===== config.mk =====
export PLATFORM = ihp-sg13g2
export DESIGN_NAME = axi4_lite_reg_bank
export DESIGN_NICKNAME = d
export VERILOG_FILES = /design/src/rtl/axi4_lite_reg_bank.sv
export SDC_FILE = /design/constraint.sdc
export NUM_CORES = 1
export LEC_CHECK = 0
export BUFFER_PORTS_ARGS = -buffer_cell sg13g2_buf_2
export CELL_PAD_IN_SITES_DETAIL_PLACEMENT = 2
export CELL_PAD_IN_SITES_GLOBAL_PLACEMENT = 2
export CORE_MARGIN = 18
export CORE_UTILIZATION = 40
export CTS_CLUSTER_SIZE = 4
export DETAILED_ROUTE_END_ITERATION = 7
export PLACE_DENSITY_LB_ADDON = 0.1
export SYNTH_ARGS = -nofsm -noshare
export SYNTH_HDL_FRONTEND = slang
export SYNTH_SLANG_ARGS = --single-unit

===== constraint.sdc =====
create_clock -name aclk -period 1.8 [get_ports aclk]
set_clock_uncertainty 0.2 [all_clocks]
set_input_delay 0.36 -clock aclk [delete_from_list [all_inputs] [get_ports aclk]]
set_output_delay 0.36 -clock aclk [all_outputs]
set_load 0.005 [all_outputs]

===== src/rtl/axi4_lite_reg_bank.sv =====
// AXI4-Lite slave register bank.
// NUM_REGS word registers with byte-strobed writes and single-beat reads.
// The write and read channels run as two independent FSMs. Accesses whose
// word index falls outside the bank complete normally with an SLVERR response.
// All register contents are also exported flat on regs_o for control logic.
module axi4_lite_reg_bank #(
    parameter int DATA_BYTES = 4,
    parameter int ADDR_BYTES = 1,
    parameter int NUM_REGS   = 16
) (
    input  logic                               aclk,
    input  logic                               areset,
    // write address channel
    input  logic                               awvalid,
    output logic                               awready,
    input  logic [ADDR_BYTES*8-1:0]            awaddr,
    input  logic [2:0]                         awprot,
    // write data channel
    input  logic                               wvalid,
    output logic                               wready,
    input  logic [DATA_BYTES*8-1:0]            wdata,
    input  logic [DATA_BYTES-1:0]              wstrb,
    // write response channel
    output logic                               bvalid,
    input  logic                               bready,
    output logic [1:0]                         bresp,
    // read address channel
    input  logic                               arvalid,
    output logic                               arready,
    input  logic [ADDR_BYTES*8-1:0]            araddr,
    input  logic [2:0]                         arprot,
    // read data channel
    output logic                               rvalid,
    input  logic                               rready,
    output logic [DATA_BYTES*8-1:0]            rdata,
    output logic [1:0]                         rresp,
    // flattened register contents, reg i at [i*W +: W]
    output logic [NUM_REGS*DATA_BYTES*8-1:0]   regs_o
);

    localparam int W   = DATA_BYTES * 8;            // register width in bits
    localparam int AW  = ADDR_BYTES * 8;            // address width in bits
    localparam int OFF = $clog2(DATA_BYTES);        // byte-offset bits, ignored
    localparam int IW  = AW - OFF;                  // word-index width
    localparam int RIW = (NUM_REGS > 1) ? $clog2(NUM_REGS) : 1;

    localparam logic [1:0] RESP_OKAY   = 2'b00;
    localparam logic [1:0] RESP_SLVERR = 2'b10;

    typedef enum logic [1:0] {
        W_IDLE,
        W_HAVE_ADDR,
        W_HAVE_DATA,
        W_RESP
    } wr_state_t;

    typedef enum logic {
        R_IDLE,
        R_DATA
    } rd_state_t;

    // register storage
    logic [W-1:0]           r_regs [NUM_REGS];

    // write channel state
    wr_state_t              r_wr_state;
    wr_state_t              w_wr_next;
    logic [AW-1:0]          r_awaddr;
    logic [W-1:0]           r_wdata;
    logic [DATA_BYTES-1:0]  r_wstrb;
    logic [1:0]             r_bresp;

    // read channel state
    rd_state_t              r_rd_state;
    rd_state_t              w_rd_next;
    logic [W-1:0]           r_rdata;
    logic [1:0]             r_rresp;

    // handshakes
    logic                   w_aw_hs;
    logic                   w_w_hs;
    logic                   w_b_hs;
    logic                   w_ar_hs;
    logic                   w_r_hs;

    // commit path: address/data come either from the bus or from the
    // holding registers, depending on which half arrived first
    logic                   w_commit;
    logic [AW-1:0]          w_cm_addr;
    logic [W-1:0]           w_cm_data;
    logic [DATA_BYTES-1:0]  w_cm_strb;
    logic [IW-1:0]          w_cm_idx;
    logic [RIW-1:0]         w_cm_ridx;
    logic                   w_cm_in_range;

    // read address decode
    logic [IW-1:0]          w_ar_idx;
    logic [RIW-1:0]         w_ar_ridx;
    logic                   w_ar_in_range;

    // protection bits and byte-offset bits carry no meaning for this bank
    logic                   w_unused;
    assign w_unused = ^{awprot, arprot, w_cm_addr[OFF-1:0], araddr[OFF-1:0]};

    //------------------------------------------------------------------
    // Channel outputs decoded straight from FSM state
    //------------------------------------------------------------------
    assign awready = (r_wr_state == W_IDLE) || (r_wr_state == W_HAVE_DATA);
    assign wready  = (r_wr_state == W_IDLE) || (r_wr_state == W_HAVE_ADDR);
    assign bvalid  = (r_wr_state == W_RESP);
    assign bresp   = r_bresp;

    assign arready = (r_rd_state == R_IDLE);
    assign rvalid  = (r_rd_state == R_DATA);
    assign rdata   = r_rdata;
    assign rresp   = r_rresp;

    assign w_aw_hs = awvalid & awready;
    assign w_w_hs  = wvalid  & wready;
    assign w_b_hs  = bvalid  & bready;
    assign w_ar_hs = arvalid & arready;
    assign w_r_hs  = rvalid  & rready;

    //------------------------------------------------------------------
    // Address decode for write commit and read request
    //------------------------------------------------------------------
    assign w_cm_addr     = (r_wr_state == W_HAVE_ADDR) ? r_awaddr : awaddr;
    assign w_cm_data     = (r_wr_state == W_HAVE_DATA) ? r_wdata  : wdata;
    assign w_cm_strb     = (r_wr_state == W_HAVE_DATA) ? r_wstrb  : wstrb;
    assign w_cm_idx      = w_cm_addr[AW-1:OFF];
    assign w_cm_ridx     = w_cm_idx[RIW-1:0];
    assign w_cm_in_range = (32'(w_cm_idx) < NUM_REGS);

    assign w_ar_idx      = araddr[AW-1:OFF];
    assign w_ar_ridx     = w_ar_idx[RIW-1:0];
    assign w_ar_in_range = (32'(w_ar_idx) < NUM_REGS);

    //------------------------------------------------------------------
    // Write FSM next-state and commit strobe
    //------------------------------------------------------------------
    // NOTE: every output of a combinational block gets a default first, so
    // no path through the case leaves it unassigned and infers a latch.
    always_comb begin
        w_wr_next = r_wr_state;
        w_commit  = 1'b0;
        case (r_wr_state)
            W_IDLE: begin
                if (w_aw_hs && w_w_hs) begin
                    w_commit  = 1'b1;
                    w_wr_next = W_RESP;
                end else if (w_aw_hs) begin
                    w_wr_next = W_HAVE_ADDR;
                end else if (w_w_hs) begin
                    w_wr_next = W_HAVE_DATA;
                end
            end
            W_HAVE_ADDR: begin
                if (w_w_hs) begin
                    w_commit  = 1'b1;
                    w_wr_next = W_RESP;
                end
            end
            W_HAVE_DATA: begin
                if (w_aw_hs) begin
                    w_commit  = 1'b1;
                    w_wr_next = W_RESP;
                end
            end
            W_RESP: begin
                if (w_b_hs) begin
                    w_wr_next = W_IDLE;
                end
            end
            default: w_wr_next = W_IDLE;
        endcase
    end

    //------------------------------------------------------------------
    // Write FSM state, holding registers and response code
    //------------------------------------------------------------------
    // NOTE: sequential state is updated only with non-blocking assignments so
    // every flop samples the pre-edge value of every other flop.
    always_ff @(posedge aclk) begin
        if (areset) begin
            r_wr_state <= W_IDLE;
            r_awaddr   <= '0;
            r_wdata    <= '0;
            r_wstrb    <= '0;
            r_bresp    <= RESP_OKAY;
        end else begin
            r_wr_state <= w_wr_next;
            if (w_aw_hs) begin
                r_awaddr <= awaddr;
            end
            if (w_w_hs) begin
                r_wdata <= wdata;
                r_wstrb <= wstrb;
            end
            if (w_commit) begin
                r_bresp <= w_cm_in_range ? RESP_OKAY : RESP_SLVERR;
            end
        end
    end

    //------------------------------------------------------------------
    // Register array: byte-strobed update on commit
    //------------------------------------------------------------------
    // NOTE: the bank is built from flops, not RAM, and must read back zero
    // after reset, so every entry is cleared in the reset branch.
    always_ff @(posedge aclk) begin
        if (areset) begin
            for (int i = 0; i < NUM_REGS; i++) begin
                r_regs[i] <= '0;
            end
        end else if (w_commit && w_cm_in_range) begin
            for (int b = 0; b < DATA_BYTES; b++) begin
                if (w_cm_strb[b]) begin
                    r_regs[w_cm_ridx][b*8 +: 8] <= w_cm_data[b*8 +: 8];
                end
            end
        end
    end

    //------------------------------------------------------------------
    // Read FSM next-state
    //------------------------------------------------------------------
    always_comb begin
        w_rd_next = r_rd_state;
        case (r_rd_state)
            R_IDLE:  if (w_ar_hs) w_rd_next = R_DATA;
            R_DATA:  if (w_r_hs)  w_rd_next = R_IDLE;
            default: w_rd_next = R_IDLE;
        endcase
    end

    //------------------------------------------------------------------
    // Read FSM state and captured read data; a read coinciding with a
    // write commit sees the pre-write register value
    //------------------------------------------------------------------
    always_ff @(posedge aclk) begin
        if (areset) begin
            r_rd_state <= R_IDLE;
            r_rdata    <= '0;
            r_rresp    <= RESP_OKAY;
        end else begin
            r_rd_state <= w_rd_next;
            if (w_ar_hs) begin
                r_rdata <= w_ar_in_range ? r_regs[w_ar_ridx] : '0;
                r_rresp <= w_ar_in_range ? RESP_OKAY : RESP_SLVERR;
            end
        end
    end

    //------------------------------------------------------------------
    // Flatten register contents for downstream control logic
    //------------------------------------------------------------------
    always_comb begin
        regs_o = '0;
        for (int i = 0; i < NUM_REGS; i++) begin
            regs_o[i*W +: W] = r_regs[i];
        end
    end

endmodule

==> results.cfg, run 1 <==
[setup_path]
critPathLaunchType = primary input
crit_chain = dlygate4sd3_1, buf_2, nor2_2, mux2_2, buf_8, nand3_1, buf_2, nor2_1, buf_8, mux2_1
cp-end-kind = flip-flop
cp.arrival_ns = 1.88
slowest_stage = dlygate4sd3_1
path_max_fanout = 8
critPathKind = primary input to flip-flop
cpPeakStageDelay_ns = 0.37
required_ns = 1.88

[grt]
grtUsagemetal2 = 0.332
grt_pass1_wl_microns = 253000
track_usage = 0.134
antenna_found_initial = 8
first_global_vias = 27100
grt_util_metal3 = 0.213
grt_busiest_layer = Metal2
grt_max_degree = 17
grt_util_metal4 = 0.00150
overflow = 0

[clock_tree]
cts_tree = built
clock_latency_ns = 0.40
cts_htree_levels = 5
cts_buffers = 197
cts.sinks = 591
clk_pin_slew_ns = 0.02
root_buffer = buf_16
clockBufferDepth = 4

[synth]
synth_warnings = 1
synth_seq_cells = 591
seq_area_frac_synth = 0.513
synth_top_cell_by_area = dfrbpq_1
synthCells = 2683
yosysTopAreaCellShare = 0.513
yosys-top-cells-area = dfrbpq_1 (51%), mux2_1 (19%), nor2b_1 (8.5%)
synth_area_per_cell_sq_um = 21.0
synth.distinct_cells = 30
syn-cell-area_sq_um = 56500

[final_layout]
final_common_cell = buf_2
fin_cells = 4234
layout_common_cells = buf_2 (678), tiehi (591), dfrbpq_1 (589)
area_growth_pct = 38.0
drive_above_1_share = 0.248
fin_nets = 4288
diodes = 0
final_core_util = 0.555
fill_cells = 8018
finish.instance_area_sq_um = 77900

[drt]
routed_wirelength_microns = 179000
drc_errors = 0
vias = 24400
route.metal4.wl_microns = 1780
firstDrtPassIters = 5
metal3_length_microns = 78000
metal2_length_microns = 98500
via_per_inst = 5.77
drt_iter0_drc = 1167
final_antenna_net_count = 0
drt-wirelength-per-cell_microns = 42.2

[pwr]
total_power_mw = 42.7
vdd_drop_max_mv = 12.1
cellPowerDensity_nw_per_um2 = 548
leakage_nw = 4490

[timing]
min_period_ns = 1.81
fin_crit_sh = 1.00
drv_fanout = 1
drv_slew = 0
rsz0062_at_grt = true
layout_setup_ws_ns = -0.00690
setup_violations = 8
slew_headroom = 0.881
worstMarginPinSlew_ns = 0.297
holdWs_ns = 0.0782
clock.fmax_ghz = 0.553
timing.final.hold_violations = 0

[outcome]
status = complete, but fails checks
violations = fanout limit, setup timing

[floorplanning]
start_util = 0.402
rows = 99
die_w_microns = 412
io_pins = 618
tapCellCount = 0
fp.dieH_microns = 412
dieArea_sq_um = 169000
coreArea_sq_um = 140000

[place]
post-place-cells = 3973
hpwl_microns = 137000
place_area_sq_um = 67500
place_congestion = 0.579
io_buffers = 605

[job]
max_cap_violations = 0

[worst_hold_path]
hp-class = primary input to flip-flop
==> worst max-delay path: cells and delay by family <==
family | cells | cell delay [ns]
muxes | 2 | 0.33
buffers and inverters | 5 | 0.84
and+or+nand+nor | 3 | 0.33
==> synth_stat cells <==
| cell type | n |
|---|---|
| a21oi_1 | 43 |
| a22oi_1 | 32 |
| and2_1 | 6 |
| and2_2 | 1 |
| buf_1 | 143 |
| buf_16 | 3 |
| buf_2 | 60 |
| buf_4 | 63 |
| buf_8 | 36 |
| dfrbpq_1 | 591 |
| inv_1 | 6 |
| mux2_1 | 583 |
| mux2_2 | 7 |
| mux4_1 | 96 |
| nand2_1 | 162 |
| nand2_2 | 3 |
| nand2b_1 | 99 |
| nand2b_2 | 1 |
| nand3_1 | 74 |
| nand4_1 | 1 |
| nor2_1 | 67 |
| nor2b_1 | 526 |
| nor2b_2 | 3 |
| nor3_1 | 7 |
| nor4_1 | 1 |
| nor4_2 | 1 |
| o21ai_1 | 64 |
| or2_1 | 2 |
| tiehi | 1 |
| tielo | 1 |
==> cell type report <==
type	count	area [sq um]	share of cell area
flip-flops and latches	591	29000	0.372
clock buffers	209	9480	0.122
tie cells	593	4300	0.0552
repair buffers	1055	11100	0.142
inverters	6	32.7	0.000419
clock inverters	1	5.44	0.0000699
multi-input cells	1779	24100	0.309
==> final timing paths <==
path | start | to | slack, ns | cells past startpoint
setup / recovery | awaddr[7] | r_regs[15][25] | -0.007 | 10
hold / removal | wvalid | r_wstrb[3] | 0.08 | 4
setup reg to reg | r_wr_state[1] | r_regs[15][25] | 0.07 | 8
hold reg to reg | r_wdata[1] | r_wdata[1] | 0.09 | 2
==> power by group <==
group / total, mW / internal [mW] / switching, mW
combinational: 1.83 / 0.743 / 1.08
clock: 22.9 / 16.8 / 6.04
sequential: 18.0 / 17.9 / 0.0480
total: 42.7 / 35.5 / 7.17
==> cells by family (layout without fill, tap and decap cells) <==
family          after synthesis  after routing  share of synthesized area
other cells                   2            593                   0.000257
mux                         686            686                      0.255
compound gates              139            139                     0.0233
buf+inv                     311           1271                     0.0623
simple gates                954            954                      0.147
flops                       591            591                      0.513
==> routing by layer <==
| metal | share of wire | up-vias |
|---|---|---|
| Metal1 | - | 12200 |
| Metal2 | 0.55 | 11900 |
| Metal3 | 0.44 | 262 |
| Metal4 | 0.010 | 22 |
| Metal5 | 0.0012 | - |
==> per-stage QoR <==
step | setup slack (ns) | setup TNS, ns
6_report | -0.00690 | -0.0328
5_1_grt | -0.0137 | -0.0596
4_1_cts | 0.000621 | 0
3_5_place_dp | -0.343 | -78.38
3_3_place_gp | -0.0787 | -15.64
2_1_floorplan | 0.165 | 0
==> repair_timing <==
action	CTS	global route
gates resized for setup	4	39
hold buffers	46	0
setup endpoints to repair	58	434
hold endpoints to repair	46	0
cloned	0	0
setup buffers	1	4
pin swaps	4	6
==> sequential cells by signal, summed over array words and instances (netlist names) <==
register	cells
r_regs	512
r_wdata	32
rdata	32
r_awaddr	6
r_wstrb	4
r_wr_state	2
bresp	1
rresp	1
rvalid	1
(Power assumes the default switching activity.)
==> run 2, diff against run 1 <==
Settings changed: BUFFER_PORTS_ARGS -buffer_cell sg13g2_buf_2 to -buffer_cell sg13g2_buf_1.
==> run 2 against run 1 <==
The run still ends with fanout limit, setup timing unresolved; combinational power about the same; flip-flop and latch count unchanged; worst hold slack improved by 0.025 ns; setup slack got worse by 0.0037 ns; critical endpoint is now r_regs[10][19]; critical path depth unchanged; clock-buffer cell count unchanged; clock power about the same; global-route usage decreased by 0.079 points; total power decreased by 0.11%; utilization decreased by 0.75 points; via count about the same; largest power group unchanged; routed wire length decreased by 0.72%.
==> results.cfg, run 2 (synthesis gave the netlist of run 1 again) <==
[outcome]
status = complete, but fails checks
violations = fanout limit, setup timing

[setup_path]
cpMostUsedCell = buf_1
path_max_fanout = 8
cpPeakStageDelay_ns = 0.37
critPathLaunchType = primary input
reg2regPathDepth = 9
required_ns = 1.88
cp-end-kind = flip-flop
slowest_stage = dlygate4sd3_1
critPathKind = primary input to flip-flop
cp.arrival_ns = 1.89
crit_chain = dlygate4sd3_1, buf_1, nor2_1, mux2_2, buf_1, nand3_1, buf_1, nor2_1, buf_8, mux2_1

[grt]
grt_max_degree = 17
first_global_vias = 26900
grt_pass1_wl_microns = 251000
overflow = 0
track_usage = 0.133
antenna_found_initial = 7

[final_layout]
fill_cells = 8045
final_common_cell = buf_1
largest_reg_flops = 512
area_growth_pct = 36.2
drive_above_1_share = 0.106
diodes = 0
regMostFlops = r_regs
fin_nets = 4281
layout_common_cells = buf_1 (812), tiehi (591), dfrbpq_1 (589)
fin_cells = 4227

[drt]
drt_iter0_drc = 1160
final_antenna_net_count = 0
firstDrtPassIters = 5
via_per_inst = 5.77
drc_errors = 0
vias = 24400
drt-wirelength-per-cell_microns = 41.9
routed_wirelength_microns = 177000

[timing]
timing.final.hold_violations = 0
fin_crit_sh = 1.01
clock.fmax_ghz = 0.552
layout_setup_ws_ns = -0.0106
slew_headroom = 0.884
min_period_ns = 1.81
setup_violations = 6
rsz0062_at_grt = true
holdWs_ns = 0.103
worstMarginPinSlew_ns = 0.291
drv_fanout = 1
drv_slew = 0

[job]
max_cap_violations = 0

[place]
io_buffers = 605
hpwl_microns = 136000
dp_slack_ns = -0.186
place_congestion = 0.576
post-place-cells = 3959

[clock_tree]
clock_latency_ns = 0.40
cts_htree_levels = 5
cts_buffers = 197
clk_pin_slew_ns = 0.02
cts_tree = built
clockBufferDepth = 4
cts.sinks = 591
root_buffer = buf_16

[floorplanning]
rows = 99
io_pins = 618
die_w_microns = 412
dieArea_sq_um = 169000
fp.dieH_microns = 412
start_util = 0.402
coreArea_sq_um = 140000
tapCellCount = 0

[pwr]
total_power_mw = 42.6
leakage_nw = 4510
vdd_drop_max_mv = 12.3
cellPowerDensity_nw_per_um2 = 555

[worst_hold_path]
hp-class = flip-flop to flip-flop
min_path_cells = 2
-- run 2: cell count changes in the layout (fill, tap and decap cells not counted), moves of 3 or more --
cell    previous run  this run
buf_2            678        60
buf_1            213       812
buf_4             21        30
nor2_1            44        40
nor2_2            23        27
buf_8             96        99
-- run 2: layout make-up --
class,count,area (sq um),area share
Clock inverter,1,5.44,0.0000708
Sequential cell,591,29000,0.377
Multi-Input combinational cell,1779,24100,0.313
Clock buffer,209,9480,0.123
Inverter,6,32.7,0.000425
Timing Repair Buffer,1048,10000,0.130
Tie cell,593,4300,0.0560
-- run 2: path summary, 6_finish.rpt --
| path | startpoint | endpoint | slack, ns |
|---|---|---|---|
| worst max-delay path | awaddr[7] | r_regs[10][19] | -0.01 |
| worst min-delay path | r_awaddr[7] | r_awaddr[7] | 0.10 |
| worst max register to register | r_wr_state[1] | r_regs[8][18] | 0.05 |
| worst min register to register | r_awaddr[7] | r_awaddr[7] | 0.10 |
-- run 2: where the power goes --
group	switching, mW	total (mW)	internal, mW
Combinational	1.07	1.80	0.724
Sequential	0.0476	18.0	17.9
Clock	6.02	22.8	16.8
Total	7.14	42.6	35.5
-- run 2: repair_timing --
item                                   CTS  global route
setup endpoints to repair              118           398
gates resized for setup                  8            42
pin swaps                                1            16
hold buffers                            46             0
setup buffers                            4            10
endpoints found under the hold margin   46             0
gates cloned                             0             0
-- run 2: worst max-delay path: cells and delay by family --
kind	cells	cell delay, ns
and+or+nand+nor	3	0.32
buffers and inverters	5	0.84
muxes	2	0.36
-- run 2: through the flow --
step / area [sq um] / TNS (ns) / util
floorplan: 60700 / 0 / -
global placement: 66300 / -32.97 / 0.472
detailed placement: 66300 / -38.90 / 0.472
CTS: 76600 / 0 / 0.546
global route: 76900 / -4.94 / 0.547
finish: 76900 / -0.0245 / 0.547
-- run 2: layer usage --
layer | up-vias | routed length (microns) | GRT usage
Metal5 | - | 113 | 0
Metal4 | 14 | 2950 | 0.00238
Metal3 | 309 | 78000 | 0.211
Metal2 | 11800 | 96200 | 0.330
Metal1 | 12200 | - | -
==> run 3, diff against run 2 <==
Settings changed: SETUP_SLACK_MARGIN from default to 0.05.
==> run 3 against run 2 <==
Total power is essentially flat; sequential share of layout area about the same; utilization hardly changed; critical path depth is the same; non-clock buffer count rose by 4; clock power hardly changed; combinational power about the same; register-to-register slack worse by 0.03 ns; sequential power hardly changed; worst hold slack lost 0.0029 ns; cell area barely moved; flip-flop and latch count unchanged; the flow finishes with violations (fanout limit).
==> results.cfg, run 3 (synthesis gave the netlist of run 1 again) <==
[final_layout]
final_common_cell = buf_1
fill_cells = 8050
drive_above_1_share = 0.110
diodes = 0
largest_reg_flops = 512
area_growth_pct = 36.2
fin_nets = 4285
regMostFlops = r_regs
fin_cells = 4231
layout_common_cells = buf_1 (816), tiehi (591), dfrbpq_1 (589)

[drt]
drt_iter0_drc = 1096
firstDrtPassIters = 5
drt-wirelength-per-cell_microns = 41.9
drc_errors = 0
via_per_inst = 5.78
routed_wirelength_microns = 177000
final_antenna_net_count = 0
vias = 24500

[floorplanning]
io_pins = 618
coreArea_sq_um = 140000
die_w_microns = 412
start_util = 0.402
fp.dieH_microns = 412
tapCellCount = 0
rows = 99
dieArea_sq_um = 169000

[grt]
overflow = 0
first_global_vias = 26900
antenna_found_initial = 7
track_usage = 0.133
grt_pass1_wl_microns = 251000
grt_max_degree = 17

[pwr]
vdd_drop_max_mv = 12.3
leakage_nw = 4500
total_power_mw = 42.6
cellPowerDensity_nw_per_um2 = 554

[timing]
setup_violations = 0
slew_headroom = 0.880
timing.final.hold_violations = 0
fin_crit_sh = 0.991
worstMarginPinSlew_ns = 0.300
drv_fanout = 1
drv_slew = 0
rsz0062_at_grt = true
min_period_ns = 1.78
clock.fmax_ghz = 0.561

[clock_tree]
cts_buffers = 197
clock_latency_ns = 0.40
cts_htree_levels = 5
root_buffer = buf_16
clockBufferDepth = 4
cts_tree = built
cts.sinks = 591
clk_pin_slew_ns = 0.02

[job]
max_cap_violations = 0

[place]
place_congestion = 0.576
post-place-cells = 3959
io_buffers = 605
hpwl_microns = 136000

[setup_path]
required_ns = 1.88
path_max_fanout = 8
r2r_slack_ns = 0.02
slowest_stage = nor4_2
cp-end-kind = flip-flop
cp.arrival_ns = 1.86
cpPeakStageDelay_ns = 0.25
worst_path_dominant_cell_family = buffers and inverters
critPathLaunchType = flip-flop
critPathKind = flip-flop to flip-flop
crit_chain = buf_2, nor2_2, nor4_2, buf_8, nand3_1, buf_4, buf_2, nor2_2, buf_8, mux2_1
path_buf_inv = 5

[worst_hold_path]
hp-class = flip-flop to flip-flop

[outcome]
status = complete, but fails checks
violations = fanout limit
-- run 3: changes by cell type in the layout (fill, tap and decap cells not counted) --
| cell | delta |
|---|---|
| nand2_2 | -1 |
| nor2_2 | +15 |
| buf_8 | -2 |
| nor3_1 | -2 |
| buf_4 | -3 |
| mux2_1 | +1 |
| mux2_2 | -1 |
| buf_2 | +5 |
| buf_1 | +4 |
| nor2_1 | -15 |
| nand2_1 | +1 |
| nor3_2 | +2 |
-- run 3: what timing repair did --
item | in CTS | in global routing
setup buffers | 8 | 8
hold endpoints to repair | 46 | 0
hold buffers | 46 | 0
endpoints found under the setup margin | 303 | 462
cloned | 0 | 0
gates resized for setup | 22 | 41
pin swaps | 4 | 21
-- run 3: cell type report --
class,count,area [sq um],share of cell area
repair buffers,1052,9990,0.130
clock buffers,209,9480,0.123
flip-flops and latches,591,29000,0.376
inverters,6,32.7,0.000425
multi-input cells,1779,24200,0.314
clock inverters,1,5.44,0.0000708
tie cells,593,4300,0.0560
-- run 3: final timing paths --
path	start	endpoint	depth (start not counted)
setup / recovery	r_wr_state[1]	r_regs[4][9]	10
hold / removal	r_wstrb[2]	r_wstrb[2]	2
setup reg to reg	r_wr_state[1]	r_regs[4][9]	10
hold reg to reg	r_wstrb[2]	r_wstrb[2]	2
-- run 3: worst min-delay path: stages (launching register included) --
cell and delay (ns):
dfrbpq_1 0.17, nand2_1 0.04, a21oi_1 0.05
-- run 3: power breakdown --
group,internal (mW),switching (mW)
clock,16.8,6.01
combinational,0.721,1.08
sequential,17.9,0.0472
-- run 3: through the flow --
step           hold WS (ns)  utilization  setup slack, ns  instance area (sq um)  TNS, ns
3_3_place_gp         0.0862        0.472           -0.187                  66300   -32.97
6_report              0.100        0.548           0.0162                  76900        0
2_1_floorplan        0.0749            -            0.165                  60700        0
4_1_cts              0.0363        0.546           0.0229                  76700        0
5_1_grt              0.0552        0.548           -0.108                  76900   -14.13
3_5_place_dp         0.0914        0.472           -0.186                  66300   -38.90
-- run 3: per-layer routing --
metal / wire length (microns) / up-vias / GRT usage
Metal5: 113 / - / 0
Metal4: 2700 / 14 / 0.00238
Metal3: 78000 / 307 / 0.211
Metal2: 96500 / 11900 / 0.330
Metal1: - / 12200 / -
